$ cat src/rtl/rcvc_requester_pkg.sv
// Shared router definitions: output port codes, per-VC state encoding and
// the default mesh coordinate width.
package rcvc_requester_pkg;

  localparam int COORD_W   = 4;
  localparam int NUM_PORTS = 5;
  localparam int STATE_W   = 2;

  localparam logic [2:0] PORT_LOCAL = 3'd0;
  localparam logic [2:0] PORT_EAST  = 3'd1;
  localparam logic [2:0] PORT_WEST  = 3'd2;
  localparam logic [2:0] PORT_NORTH = 3'd3;
  localparam logic [2:0] PORT_SOUTH = 3'd4;

  typedef enum logic [STATE_W-1:0] {
    VC_IDLE    = 2'd0,
    VC_RC_WAIT = 2'd1,
    VC_VA_WAIT = 2'd2,
    VC_ACTIVE  = 2'd3
  } vc_state_e;

  // Width of a downstream VC index; at least one bit even for a single VC.
  function automatic int ovc_width(input int n);
    return (n > 1) ? $clog2(n) : 1;
  endfunction

endpackage

$ cat src/rtl/rcvc_requester_vc.sv
// One input VC's request sequencer: head -> route computation -> downstream
// VC allocation -> active until the tail departs. All outputs are registered.
//
// Handshake semantics: grants (rc_en / vc_en) and pulses (head_valid /
// tail_done) are single-cycle strobes sampled on posedge clk; a strobe that
// arrives in a state that does not expect it is dropped, never remembered.
module rcvc_requester_vc
  import rcvc_requester_pkg::*;
#(
  parameter int no_ovc = 4,
  parameter int addr_w = COORD_W,
  parameter int cur_x  = 0,
  parameter int cur_y  = 0,
  parameter int ovc_w  = ovc_width(no_ovc)
) (
  input  logic                   clk,
  input  logic                   rs,
  input  logic                   head_valid,
  input  logic [2*addr_w-1:0]    dest,
  input  logic                   tail_done,
  input  logic                   rc_en,
  input  logic                   vc_en,
  input  logic [5*no_ovc-1:0]    out_vc_free,
  output logic                   handshake,
  output logic                   rc_done,
  output logic                   vc_done,
  output logic [2:0]             route,
  output logic [ovc_w-1:0]       ovc,
  output logic                   active,
  output logic                   claim_valid,
  output logic [2:0]             claim_port,
  output logic [ovc_w-1:0]       claim_ovc,
  output logic [STATE_W-1:0]     state
);

  localparam logic [addr_w-1:0] CUR_X_C = addr_w'(cur_x);
  localparam logic [addr_w-1:0] CUR_Y_C = addr_w'(cur_y);

  vc_state_e          r_state;
  logic               r_handshake;
  logic               r_rc_done;
  logic               r_vc_done;
  logic [2:0]         r_route;
  logic [ovc_w-1:0]   r_ovc;
  logic               r_active;
  logic               r_claim_valid;
  logic [2:0]         r_claim_port;
  logic [ovc_w-1:0]   r_claim_ovc;

  logic [no_ovc-1:0]  w_port_free;
  logic [ovc_w:0]     w_pick;

  // Dimension-ordered routing: resolve X first, then Y, unsigned compares.
  function automatic logic [2:0] xy_route(input logic [2*addr_w-1:0] d);
    logic [addr_w-1:0] dx;
    logic [addr_w-1:0] dy;
    dx = d[2*addr_w-1:addr_w];
    dy = d[addr_w-1:0];
    if (dx > CUR_X_C)      return PORT_EAST;
    else if (dx < CUR_X_C) return PORT_WEST;
    else if (dy > CUR_Y_C) return PORT_NORTH;
    else if (dy < CUR_Y_C) return PORT_SOUTH;
    else                   return PORT_LOCAL;
  endfunction

  // Lowest-index free VC; MSB of the result is the hit flag.
  function automatic logic [ovc_w:0] pick_free(input logic [no_ovc-1:0] v);
    logic [ovc_w:0] r;
    r = '0;
    for (int k = no_ovc - 1; k >= 0; k--) begin
      if (v[k]) r = {1'b1, ovc_w'(k)};
    end
    return r;
  endfunction

  // Select the free flags of the output port this VC was routed to.
  always_comb begin
    w_port_free = '0;
    for (int p = 0; p < NUM_PORTS; p++) begin
      if (r_route == 3'(p)) w_port_free = out_vc_free[p*no_ovc +: no_ovc];
    end
  end

  assign w_pick = pick_free(w_port_free);

  // Per-VC state machine with registered pulse and hold outputs.
  always_ff @(posedge clk or negedge rs) begin
    if (!rs) begin
      r_state       <= VC_IDLE;
      r_handshake   <= 1'b0;
      r_rc_done     <= 1'b0;
      r_vc_done     <= 1'b0;
      r_route       <= '0;
      r_ovc         <= '0;
      r_active      <= 1'b0;
      r_claim_valid <= 1'b0;
      r_claim_port  <= '0;
      r_claim_ovc   <= '0;
    end else begin
      r_handshake   <= 1'b0;
      r_rc_done     <= 1'b0;
      r_vc_done     <= 1'b0;
      r_claim_valid <= 1'b0;
      r_claim_port  <= '0;
      r_claim_ovc   <= '0;
      case (r_state)
        VC_IDLE: begin
          if (head_valid) begin
            r_state     <= VC_RC_WAIT;
            r_handshake <= 1'b1;
          end
        end
        VC_RC_WAIT: begin
          if (rc_en) begin
            r_route   <= xy_route(dest);
            r_rc_done <= 1'b1;
            r_state   <= VC_VA_WAIT;
          end
        end
        VC_VA_WAIT: begin
          // No free downstream VC: stay put and wait for a later re-grant.
          if (vc_en && w_pick[ovc_w]) begin
            r_ovc         <= w_pick[ovc_w-1:0];
            r_vc_done     <= 1'b1;
            r_claim_valid <= 1'b1;
            r_claim_port  <= r_route;
            r_claim_ovc   <= w_pick[ovc_w-1:0];
            r_active      <= 1'b1;
            r_state       <= VC_ACTIVE;
          end
        end
        VC_ACTIVE: begin
          // A head arriving with the tail is dropped; the buffer re-presents it.
          if (tail_done) begin
            r_active <= 1'b0;
            r_state  <= VC_IDLE;
          end
        end
        default: r_state <= VC_IDLE;
      endcase
    end
  end

  assign handshake   = r_handshake;
  assign rc_done     = r_rc_done;
  assign vc_done     = r_vc_done;
  assign route       = r_route;
  assign ovc         = r_ovc;
  assign active      = r_active;
  assign claim_valid = r_claim_valid;
  assign claim_port  = r_claim_port;
  assign claim_ovc   = r_claim_ovc;
  assign state       = r_state;

endmodule

$ cat src/rtl/rcvc_requester.sv
// Route-compute / VC-allocation requester: one independent sequencer per
// input VC. The arbiter grants one VC at a time, so at most one claim is
// live per cycle and the per-VC claims are merged by OR.
module rcvc_requester
  import rcvc_requester_pkg::*;
#(
  parameter int no_vc  = 12,
  parameter int no_ovc = 4,
  parameter int addr_w = COORD_W,
  parameter int cur_x  = 0,
  parameter int cur_y  = 0,
  parameter int ovc_w  = ovc_width(no_ovc)
) (
  input  logic                      clk,
  input  logic                      rs,
  input  logic [no_vc-1:0]          head_valids,
  input  logic [no_vc*2*addr_w-1:0] dests,
  input  logic [no_vc-1:0]          tail_dones,
  input  logic [no_vc-1:0]          rc_ens,
  input  logic [no_vc-1:0]          vc_ens,
  input  logic [5*no_ovc-1:0]       out_vc_free,
  output logic [no_vc-1:0]          handshakes,
  output logic [no_vc-1:0]          rc_dones,
  output logic [no_vc-1:0]          vc_dones,
  output logic [3*no_vc-1:0]        routes,
  output logic [no_vc*ovc_w-1:0]    ovcs,
  output logic [no_vc-1:0]          actives,
  output logic                      claim_valid,
  output logic [2:0]                claim_port,
  output logic [ovc_w-1:0]          claim_ovc,
  output logic [no_vc*STATE_W-1:0]  dbg_states
);

  logic [no_vc-1:0] w_cv;
  logic [2:0]       w_cp [no_vc];
  logic [ovc_w-1:0] w_co [no_vc];

  for (genvar g = 0; g < no_vc; g++) begin : g_vc
    rcvc_requester_vc #(
      .no_ovc (no_ovc),
      .addr_w (addr_w),
      .cur_x  (cur_x),
      .cur_y  (cur_y),
      .ovc_w  (ovc_w)
    ) u_vc (
      .clk         (clk),
      .rs          (rs),
      .head_valid  (head_valids[g]),
      .dest        (dests[g*2*addr_w +: 2*addr_w]),
      .tail_done   (tail_dones[g]),
      .rc_en       (rc_ens[g]),
      .vc_en       (vc_ens[g]),
      .out_vc_free (out_vc_free),
      .handshake   (handshakes[g]),
      .rc_done     (rc_dones[g]),
      .vc_done     (vc_dones[g]),
      .route       (routes[g*3 +: 3]),
      .ovc         (ovcs[g*ovc_w +: ovc_w]),
      .active      (actives[g]),
      .claim_valid (w_cv[g]),
      .claim_port  (w_cp[g]),
      .claim_ovc   (w_co[g]),
      .state       (dbg_states[g*STATE_W +: STATE_W])
    );
  end

  // Merge the (at most one) per-VC claim onto the shared claim bus.
  always_comb begin
    claim_valid = 1'b0;
    claim_port  = '0;
    claim_ovc   = '0;
    for (int i = 0; i < no_vc; i++) begin
      claim_valid = claim_valid | w_cv[i];
      claim_port  = claim_port  | w_cp[i];
      claim_ovc   = claim_ovc   | w_co[i];
    end
  end

endmodule

$ cat config.mk
export PLATFORM = ihp-sg13g2
export DESIGN_NAME = rcvc_requester
export DESIGN_NICKNAME = d
export VERILOG_FILES = /design/src/rtl/rcvc_requester_pkg.sv /design/src/rtl/rcvc_requester_vc.sv /design/src/rtl/rcvc_requester.sv
export SDC_FILE = /design/constraint.sdc
export NUM_CORES = 1
export LEC_CHECK = 0
export BUFFER_PORTS_ARGS = -buffer_cell sg13g2_buf_2
export CAP_MARGIN = 20
export CORE_MARGIN = 24
export CORE_UTILIZATION = 48
export DETAILED_ROUTE_END_ITERATION = 7
export PLACE_DENSITY_LB_ADDON = 0.2
export SETUP_SLACK_MARGIN = 0.3
export SLEW_MARGIN = 5
export SYNTH_ARGS = -nofsm -noshare
export SYNTH_HDL_FRONTEND = slang
export SYNTH_SLANG_ARGS = --single-unit
$ cat constraint.sdc
create_clock -name clk -period 1.4 [get_ports clk]
set_input_delay 0.07 -clock clk [delete_from_list [all_inputs] [get_ports clk]]
set_output_delay 0.07 -clock clk [all_outputs]
set_load 0.01 [all_outputs]
==> results of run 1 <==
-- metal layers --
metal | wire length, um | track usage (%) | vias to the layer above
Metal5 | 0 | 0 | -
Metal4 | 1030 | 0.0418 | 0
Metal3 | 19200 | 16.7 | 119
Metal2 | 20600 | 23.7 | 3496
Metal1 | - | - | 3860
-- metrics by stage --
| stage | cell area (sq um) | setup slack [ns] | power (mW) | std cells | hold WS [ns] |
|---|---|---|---|---|---|
| final | 21600 | 0.293 | 19.4 | 1269 | 0.0649 |
| after global routing | 21600 | 0.193 | 20.2 | 1269 | 0.0610 |
| after CTS | 21300 | 0.246 | 19.3 | 1237 | 0.0463 |
| after detailed placement | 17800 | 0.207 | 13.9 | 1063 | 0.219 |
| after global placement | 17800 | 0.229 | 13.9 | 1063 | 0.219 |
| after floorplan | 16000 | 0.348 | 12.2 | 845 | 0.139 |
-- cell usage in the layout, fill, tap and decap left out, drive strengths merged, types with 8 or more instances in the layout --
| cell | Yosys | routed |
|---|---|---|
| nor2b | 14 | 14 |
| tielo | 1 | 13 |
| dlygate4sd3 | 0 | 114 |
| a21o | 13 | 13 |
| nor4 | 41 | 41 |
| nor3 | 15 | 15 |
| mux2 | 24 | 24 |
| nand2 | 39 | 39 |
| mux4 | 48 | 48 |
| inv | 62 | 70 |
| dfrbpq | 168 | 168 |
| o21ai | 31 | 31 |
| and3 | 8 | 8 |
| nand3 | 19 | 19 |
| and2 | 30 | 30 |
| nand2b | 56 | 56 |
| or2 | 15 | 15 |
| nor2 | 64 | 64 |
| a22oi | 38 | 38 |
| buf | 120 | 422 |
| a21oi | 24 | 24 |
-- flip-flops by register name, summed over array words and instances (netlist names) --
| register | flops |
|---|---|
| g_vc.u_vc.active | 12 |
| g_vc.u_vc.claim_ovc | 24 |
| g_vc.u_vc.claim_port | 24 |
| g_vc.u_vc.claim_valid | 2 |
| g_vc.u_vc.handshake | 12 |
| g_vc.u_vc.ovc | 24 |
| g_vc.u_vc.rc_done | 12 |
| g_vc.u_vc.route | 24 |
| g_vc.u_vc.state | 24 |
| g_vc.u_vc.vc_done | 10 |
-- cell families after synthesis --
logic type	after synthesis	synth area share, %
mux	72	14.2
buf+inv	182	9.73
simple gates	302	16.9
other cells	1	0.0456
compound gates	108	7.29
flops	168	51.8
-- cell usage after synthesis, drive strengths merged --
cell / n / area share [%]
dfrbpq: 168 / 52
buf: 120 / 7.6
nor2: 64 / 3.0
inv: 62 / 2.1
nand2b: 56 / 3.2
mux4: 48 / 12
nor4: 41 / 2.9
nand2: 39 / 1.8
a22oi: 38 / 2.6
o21ai: 31 / 1.8
and2: 30 / 1.7
a21oi: 24 / 1.7
mux2: 24 / 2.7
nand3: 19 / 1.1
nor3: 15 / 0.86
or2: 15 / 0.88
nor2b: 14 / 0.80
a21o: 13 / 1.0
and3: 8 / 0.64
a221oi: 2 / 0.18
or3: 1 / 0.080
tielo: 1 / 0.046
-- power groups by stage --
stage | clock network, mW | logic, mW | registers, mW
global route | 5.24 | 5.51 | 9.49
CTS | 5.01 | 4.96 | 9.33
global placement | 0 | 4.57 | 9.32
floorplan | 0 | 3.09 | 9.09
detailed placement | 0 | 4.59 | 9.34
finish | 4.97 | 5.04 | 9.35
-- how the worst max path moves through the flow --
stage | startpoint | to | slack (ns)
after floorplan | g_vc[1].u_vc.route[0] | g_vc[1].u_vc.active | 0.35
after global placement | g_vc[2].u_vc.route[0] | g_vc[2].u_vc.active | 0.23
after detailed placement | g_vc[2].u_vc.route[0] | g_vc[2].u_vc.active | 0.21
after CTS | g_vc[5].u_vc.claim_ovc[1] | claim_ovc[1] | 0.25
after global routing | g_vc[5].u_vc.claim_ovc[1] | claim_ovc[1] | 0.19
final | g_vc[10].u_vc.claim_ovc[1] | claim_ovc[1] | 0.29
-- timing repair --
| item | CTS | global route |
|---|---|---|
| hold buffers | 114 | 0 |
| pin swaps | 0 | 14 |
| setup buffers | 3 | 32 |
| gates resized for setup | 22 | 17 |
| endpoints found under the setup margin | 41 | 42 |
| hold endpoints to repair | 130 | 0 |
-- area by class of cell --
| cell class | instances | share of cell area (%) |
|---|---|---|
| sequential | 168 | 38.3 |
| clock buffer | 49 | 6.96 |
| tie | 13 | 0.436 |
| inverter | 62 | 1.56 |
| timing repair buffer | 487 | 23.6 |
| multi-input combinational | 482 | 28.9 |
| clock inverter | 8 | 0.201 |
-- critical path, delay by kind of cell (launching register included) --
family        cells  cell delay (ns)
buf+inv           1             0.13
simple gates      2             0.37
flops             1             0.18
==> flow_summary.yaml, run 1 <==
drt:
  routed_wl_um: 40800
  drc: 0
  post_drt_wl_per_cell_um: 32.2
  via_per_inst: 5.89
  drt-pass1-iter-count: 4
  dr.first_iter.drc_count: 340
  routed-via-count: 7475
  postRouteAntennaNets: 0
layout:
  final_nets: 1429
  multi_input_area_sq_um: 6250
  antennaDiodeCount: 0
  drive_above_1_share_pct: 31.9
  regArea_sq_um: 8280
  fillers: 1486
  fin_util_pct: 66.9
  syn_to_final_growth_pct: 36.0
critical_path:
  crit_chain: "nor4_2 -> nand3_1 -> buf_2"
  slowest_stage: "nor4_2"
  setup.worst_path.end_class: "primary output"
  crit_required_ns: 1.33
  r2r-start: "g_vc[2].u_vc.route[0]"
  r2r_cells: 4
  r2r_slack_ns: 0.33
  arrival_ns: 1.04
  worst-path-max-fanout: 1
  r2r_end: "g_vc[2].u_vc.active"
  slowest_delay_ns: 0.20
  startpoint_type: "flop"
  critical_path_class: "reg -> out"
global_route:
  grt_pass1_wl_um: 58500
  grt.total_usage_pct: 9.92
  antenna_found_initial: 0
  grt-ovfl-total: 0
  grt_start_max_net_pins: 17
  grt_pass1_vias: 7731
power_and_ir_drop:
  p_leak_nw: 860
  p_clk_share_pct: 25.7
  power_density_nw_per_um2: 895
  ir_drop_mv: 24.5
  comb_power_share_pct: 26.0
  pwr-share-seq_pct: 48.3
  net-switching-power_mw: 4.75
  internal_power_mw: 14.6
  p_sw_share_pct: 24.5
sta:
  fmax_mhz: 903
  setup_viol: 0
  drv_fanout: 1
  relSlewSlack_pct: 90.0
  tns_ns: 0
  hold_viol_final: 0
  fin_skew_ns: 0.0100
  rsz0062_at_grt: "yes"
  period_share_pct: 79.1
  worst_slew_pin_slew_ns: 0.250
  period_minus_slack_ns: 1.11
  final_max_slew_viol_count: 0
clock_tree:
  cts.clk_slew.worst_paths_ns: 0.03
  worstSkewPairLatency_ns: 0.37
  clockRootBuffer: "buf_8"
  cts_tree: "built"
  cts.sinks: 168
  clockBufferDepth: 3
  htreeDepth: 5
  cts_buffers: 49
floorplanning:
  die_w_um: 230
  core_area_sq_um: 32300
  die_h_um: 230
  die-area_sq_um: 52900
  rows: 47
  num_tap_cells: 0
  io_pins: 304
  start_util_pct: 49.2
placed_design:
  place_hpwl_um: 30300
  place_congestion: 0.584
  io_buffer_count: 286
synthesis:
  netlist_area_sq_um: 15900
  ys_seq_area_share_pct: 51.8
  syn_avg_cell_area_sq_um: 19.1
  ys_warn_count: 1
  synth_seq_cells: 168
  netlist_instances: 833
  ys_types: 30
outcome:
  violations: "fanout limit"
  outcome: "complete, but fails checks"
job:
  drv_cap: 0
min_path:
  hold_class: "in -> async"
Note: power is estimated with default switching activity, not from simulation.
==> inputs of run 2 (changes only) <==
clock period = 1.15 ns   (was 1.4 ns; I/O delays follow)
==> run 2 against run 1 <==
Against the previous run: the flow still finishes with violations (fanout limit); non-clock buffer count up 162; global-route usage up 1.1 points; combinational power up 51%; via count up 13%; clock power up 24%; critical path depth up 1; total power up 30%; clock-buffer cell count up 4.
==> flow_summary.yaml, run 2 (synthesis gave the netlist of run 1 again) <==
sta:
  fin_skew_ns: 0.00828
  hold_viol_final: 0
  tns_ns: 0
  period_minus_slack_ns: 1.06
  relSlewSlack_pct: 89.5
  period_share_pct: 92.1
  fmax_mhz: 944
  worst_slew_pin_slew_ns: 0.264
  whs_ns: 0.0875
  drv_fanout: 1
  rsz0062_at_grt: "yes"
  final_max_slew_viol_count: 0
  setup_viol: 0
clock_tree:
  clockBufferDepth: 3
  clockRootBuffer: "buf_8"
  cts.sinks: 168
  cts.clk_slew.worst_paths_ns: 0.03
  cts_tree: "built"
  worstSkewPairLatency_ns: 0.38
  cts_buffers: 49
  htreeDepth: 5
floorplanning:
  core_area_sq_um: 32300
  die_w_um: 230
  die-area_sq_um: 52900
  start_util_pct: 49.2
  die_h_um: 230
  io_pins: 304
  num_tap_cells: 0
  rows: 47
critical_path:
  r2r_cells: 4
  critical_path_class: "reg -> reg"
  slowest_stage: "mux4_1"
  crit_chain: "mux4_1 -> nor2_2 -> a21oi_2 -> a21o_1"
  path_buf_inv: 0
  crit_required_ns: 1.40
  critical_path_depth: 4
  critPathTopFamily: "multiplexers"
  worst-path-max-fanout: 6
  arrival_ns: 1.31
  setup.worst_path.end_class: "flop"
  startpoint_type: "flop"
  slowest_delay_ns: 0.33
drt:
  postRouteAntennaNets: 0
  routed-via-count: 8447
  via_per_inst: 5.89
  drc: 0
  routed_wl_um: 46200
  post_drt_wl_per_cell_um: 32.2
  drt-pass1-iter-count: 5
  dr.first_iter.drc_count: 511
outcome:
  violations: "fanout limit"
  outcome: "complete, but fails checks"
placed_design:
  place_congestion: 0.582
  io_buffer_count: 286
  placed_area_sq_um: 18100
  place_hpwl_um: 30500
layout:
  final_nets: 1591
  antennaDiodeCount: 0
  final_common_cell: "buf_2"
  drive_above_1_share_pct: 39.2
  fin_util_pct: 75.3
  mostFrequentLayoutCells: "buf_2 (328), dlygate4sd3_1 (144), dfrbpq_1 (131), buf_1 (124), buf_8 (82)"
  final_cell_area_sq_um: 24300
  syn_to_final_growth_pct: 53.0
power_and_ir_drop:
  internal_power_mw: 18.7
  pwr-share-seq_pct: 45.3
  p_clk_share_pct: 24.4
  ir_drop_mv: 16.3
  net-switching-power_mw: 6.44
  comb_power_share_pct: 30.3
  power_density_nw_per_um2: 1030
  p_sw_share_pct: 25.6
  p_leak_nw: 766
  totalPowerFinal_mw: 25.2
global_route:
  grt.total_usage_pct: 11.0
  grt_start_max_net_pins: 17
  grt-ovfl-total: 0
  grt_pass1_vias: 8419
  grt_pass1_wl_um: 64700
  antenna_found_initial: 0
min_path:
  hold_class: "in -> async"
job:
  drv_cap: 0
==> run 2: path summary, 6_finish.rpt <==
check / slack (ns) / from / end
worst min register to register: 0.28 / g_vc[5].u_vc.ovc[0] / g_vc[5].u_vc.ovc[0]
worst max-delay path: 0.09 / g_vc[7].u_vc.route[0] / g_vc[7].u_vc.active
max in group asynchronous: 0.73 / rs / g_vc[2].u_vc.route[1]
min in group clk: 0.19 / tail_dones[4] / g_vc[4].u_vc.state[1]
worst min-delay path: 0.09 / rs / g_vc[3].u_vc.route[1]
worst max register to register: 0.09 / g_vc[7].u_vc.route[0] / g_vc[7].u_vc.active
==> run 2: timing repair <==
action | CTS | global route
pin swaps | 50 | 41
setup buffers | 115 | 44
gates resized for setup | 82 | 89
endpoints found under the hold margin | 149 | 0
hold buffers | 144 | 0
setup endpoints to repair | 126 | 154
==> run 2: layout make-up <==
cell class | count | area (sq um)
clock buffers | 53 | 1530
tie cells | 13 | 94.3
multi-input cells | 482 | 6520
repair buffers | 649 | 7500
fillers | 1222 | 7980
flip-flops and latches | 168 | 8300
inverters | 62 | 345
clock inverters | 8 | 43.5
==> run 2: through the flow <==
| stage | worst slack [ns] | std cells |
|---|---|---|
| detailed placement | 0.0689 | 1071 |
| global route | 0.00314 | 1435 |
| CTS | 0.0504 | 1391 |
| global placement | 0.0903 | 1071 |
| floorplan | 0.152 | 845 |
| finish | 0.0905 | 1435 |
==> run 2: power groups by stage <==
stage          registers, mW  clock network [mW]  logic, mW
6_report                11.4                6.14       7.63
5_1_grt                 11.6                6.47       8.20
4_1_cts                 11.3                6.17       6.89
3_5_place_dp            11.4                   0       5.76
3_3_place_gp            11.4                   0       5.73
2_1_floorplan           11.1                   0       3.97
==> run 2: layer usage <==
metal,wire length (um),vias up,global-route usage [%]
Metal5,0,-,0
Metal3,19400,283,16.8
Metal1,-,4199,-
Metal4,2010,0,0.334
Metal2,24800,3965,28.1
==> inputs of run 3 (changes only) <==
CELL_PAD_IN_SITES_DETAIL_PLACEMENT = 0   (was unset)
CELL_PAD_IN_SITES_GLOBAL_PLACEMENT = 1   (was unset)
CORE_UTILIZATION = 42   (was 48)
==> run 3 against run 2 <==
Against the previous run: the flow still finishes with violations (fanout limit); cell count is 0.70% higher; clock-buffer cell count is 1 higher; critical endpoint is now claim_ovc[1]; critical path type is now reg -> out; critical path depth is 1 lower; global-route usage down 1.1 points; non-clock buffer count rose by 9; highest routed layer is now Metal5.
==> flow_summary.yaml, run 3 (synthesis gave the netlist of run 1 again) <==
outcome:
  outcome: "complete, but fails checks"
  violations: "fanout limit"
clock_tree:
  worstSkewPairLatency_ns: 0.38
  htreeDepth: 5
  clockBufferDepth: 3
  clockRootBuffer: "buf_8"
  cts.sinks: 168
  cts_tree: "built"
  cts_buffers: 49
  cts.clk_slew.worst_paths_ns: 0.03
floorplanning:
  num_tap_cells: 0
  start_util_pct: 43.3
  die-area_sq_um: 58900
  rows: 50
  die_h_um: 243
  io_pins: 304
  core_area_sq_um: 36700
  die_w_um: 243
placed_design:
  io_buffer_count: 286
  place_hpwl_um: 31400
  place_congestion: 0.617
  dp.cells: 1078
layout:
  mostFrequentLayoutCells: "buf_2 (329), dlygate4sd3_1 (144), dfrbpq_1 (127), buf_1 (124), buf_8 (91)"
  antennaDiodeCount: 0
  fin_cells: 1445
  drive_above_1_share_pct: 39.6
  syn_to_final_growth_pct: 54.3
  fin_util_pct: 66.8
  final_nets: 1600
  final_common_cell: "buf_2"
critical_path:
  crit_chain: "nor4_2 -> nand3_1 -> buf_2"
  r2r_cells: 4
  critical_path_class: "reg -> out"
  critical_path_depth: 3
  slowest_delay_ns: 0.19
  worst-path-max-fanout: 1
  r2r-start: "g_vc[1].u_vc.route[0]"
  path_buf_inv: 1
  crit_required_ns: 1.09
  critPathLaunch: "g_vc[5].u_vc.claim_ovc[1]"
  critPathTopFamily: "simple AND/OR/NAND/NOR gates"
  slowest_stage: "dfrbpq_1"
  startpoint_type: "flop"
  arrival_ns: 1.00
  setup.worst_path.end_class: "primary output"
sta:
  period_minus_slack_ns: 1.06
  tns_ns: 0
  fmax_mhz: 941
  worst_slew_pin_slew_ns: 0.256
  relSlewSlack_pct: 89.8
  fin_skew_ns: 0.0125
  final_max_slew_viol_count: 0
  whs_ns: 0.0741
  rsz0062_at_grt: "yes"
  hold_viol_final: 0
  setup_viol: 0
  drv_fanout: 1
  period_share_pct: 92.4
global_route:
  grt.total_usage_pct: 9.84
  grt_start_max_net_pins: 17
  grt_pass1_vias: 8447
  antenna_found_initial: 0
  grt_pass1_wl_um: 64400
  grt-ovfl-total: 0
power_and_ir_drop:
  ir_drop_mv: 15.1
  internal_power_mw: 18.9
  p_clk_share_pct: 24.5
  net-switching-power_mw: 6.31
  p_sw_share_pct: 25.0
  totalPowerFinal_mw: 25.2
  comb_power_share_pct: 30.3
  pwr-share-seq_pct: 45.2
  power_density_nw_per_um2: 1030
  p_leak_nw: 1010
drt:
  via_per_inst: 5.68
  drc: 0
  drt-pass1-iter-count: 4
  dr.first_iter.drc_count: 428
  postRouteAntennaNets: 0
  routed_wl_um: 45500
  top_layer_used: "Metal5"
  wl_metal3_um: 20200
  dr_wl_metal4_um: 1320
  post_drt_wl_per_cell_um: 31.5
  routed-via-count: 8211
  wl_metal2_um: 23900
min_path:
  hold_class: "in -> async"
job:
  drv_cap: 0
-- run 3: cell types whose count changed in the layout (fill, tap and decap cells not counted), moves of 2 or more --
cell / before / now
nor4_2: 14 / 12
buf_8: 82 / 91
dfrbpq_1: 131 / 127
dfrbpq_2: 37 / 41
nor4_1: 27 / 29
-- run 3: final timing paths --
path	slack (ns)	end
min reg2reg	0.28	g_vc[0].u_vc.ovc[0]
min in group clk	0.20	g_vc[11].u_vc.state[1]
max in group asynchronous	0.59	g_vc[3].u_vc.active
max reg2reg	0.11	g_vc[1].u_vc.active
max	0.09	claim_ovc[1]
min	0.07	g_vc[0].u_vc.claim_port[1]
-- run 3: cell type report --
class	instances	area, sq um
sequential	168	8300
inverter	62	345
timing repair buffer	658	7710
fill	1690	12200
clock buffer	54	1540
clock inverter	8	43.5
tie	13	94.3
multi-input combinational	482	6500
-- run 3: per-layer routing --
layer / track usage (%) / up-vias
Metal3: 16.1 / 197
Metal4: 0.163 / 2
Metal5: 0 / -
Metal2: 23.8 / 3810
Metal1: - / 4202
-- run 3: power by group through the flow --
stage / Clock, mW / Combinational (mW) / Sequential, mW
floorplan: 0 / 3.97 / 11.1
global placement: 0 / 5.74 / 11.4
detailed placement: 0 / 5.73 / 11.4
CTS: 6.21 / 7.20 / 11.3
global route: 6.49 / 8.24 / 11.5
finish: 6.16 / 7.63 / 11.4
-- run 3: through the flow --
step / worst slack, ns / instance area, sq um
finish: 0.0876 / 24500
global route: -0.0378 / 24500
floorplan: 0.152 / 16300
global placement: 0.0750 / 18100
CTS: 0.00518 / 23900
detailed placement: 0.0558 / 18100
-- run 3: timing repair --
action                                  in CTS  in global routing
endpoints found under the setup margin     121                150
endpoints found under the hold margin      152                  0
resized for setup                          127                 58
setup buffers                              117                 44
pin swaps                                   50                 43
hold buffers                               144                  0
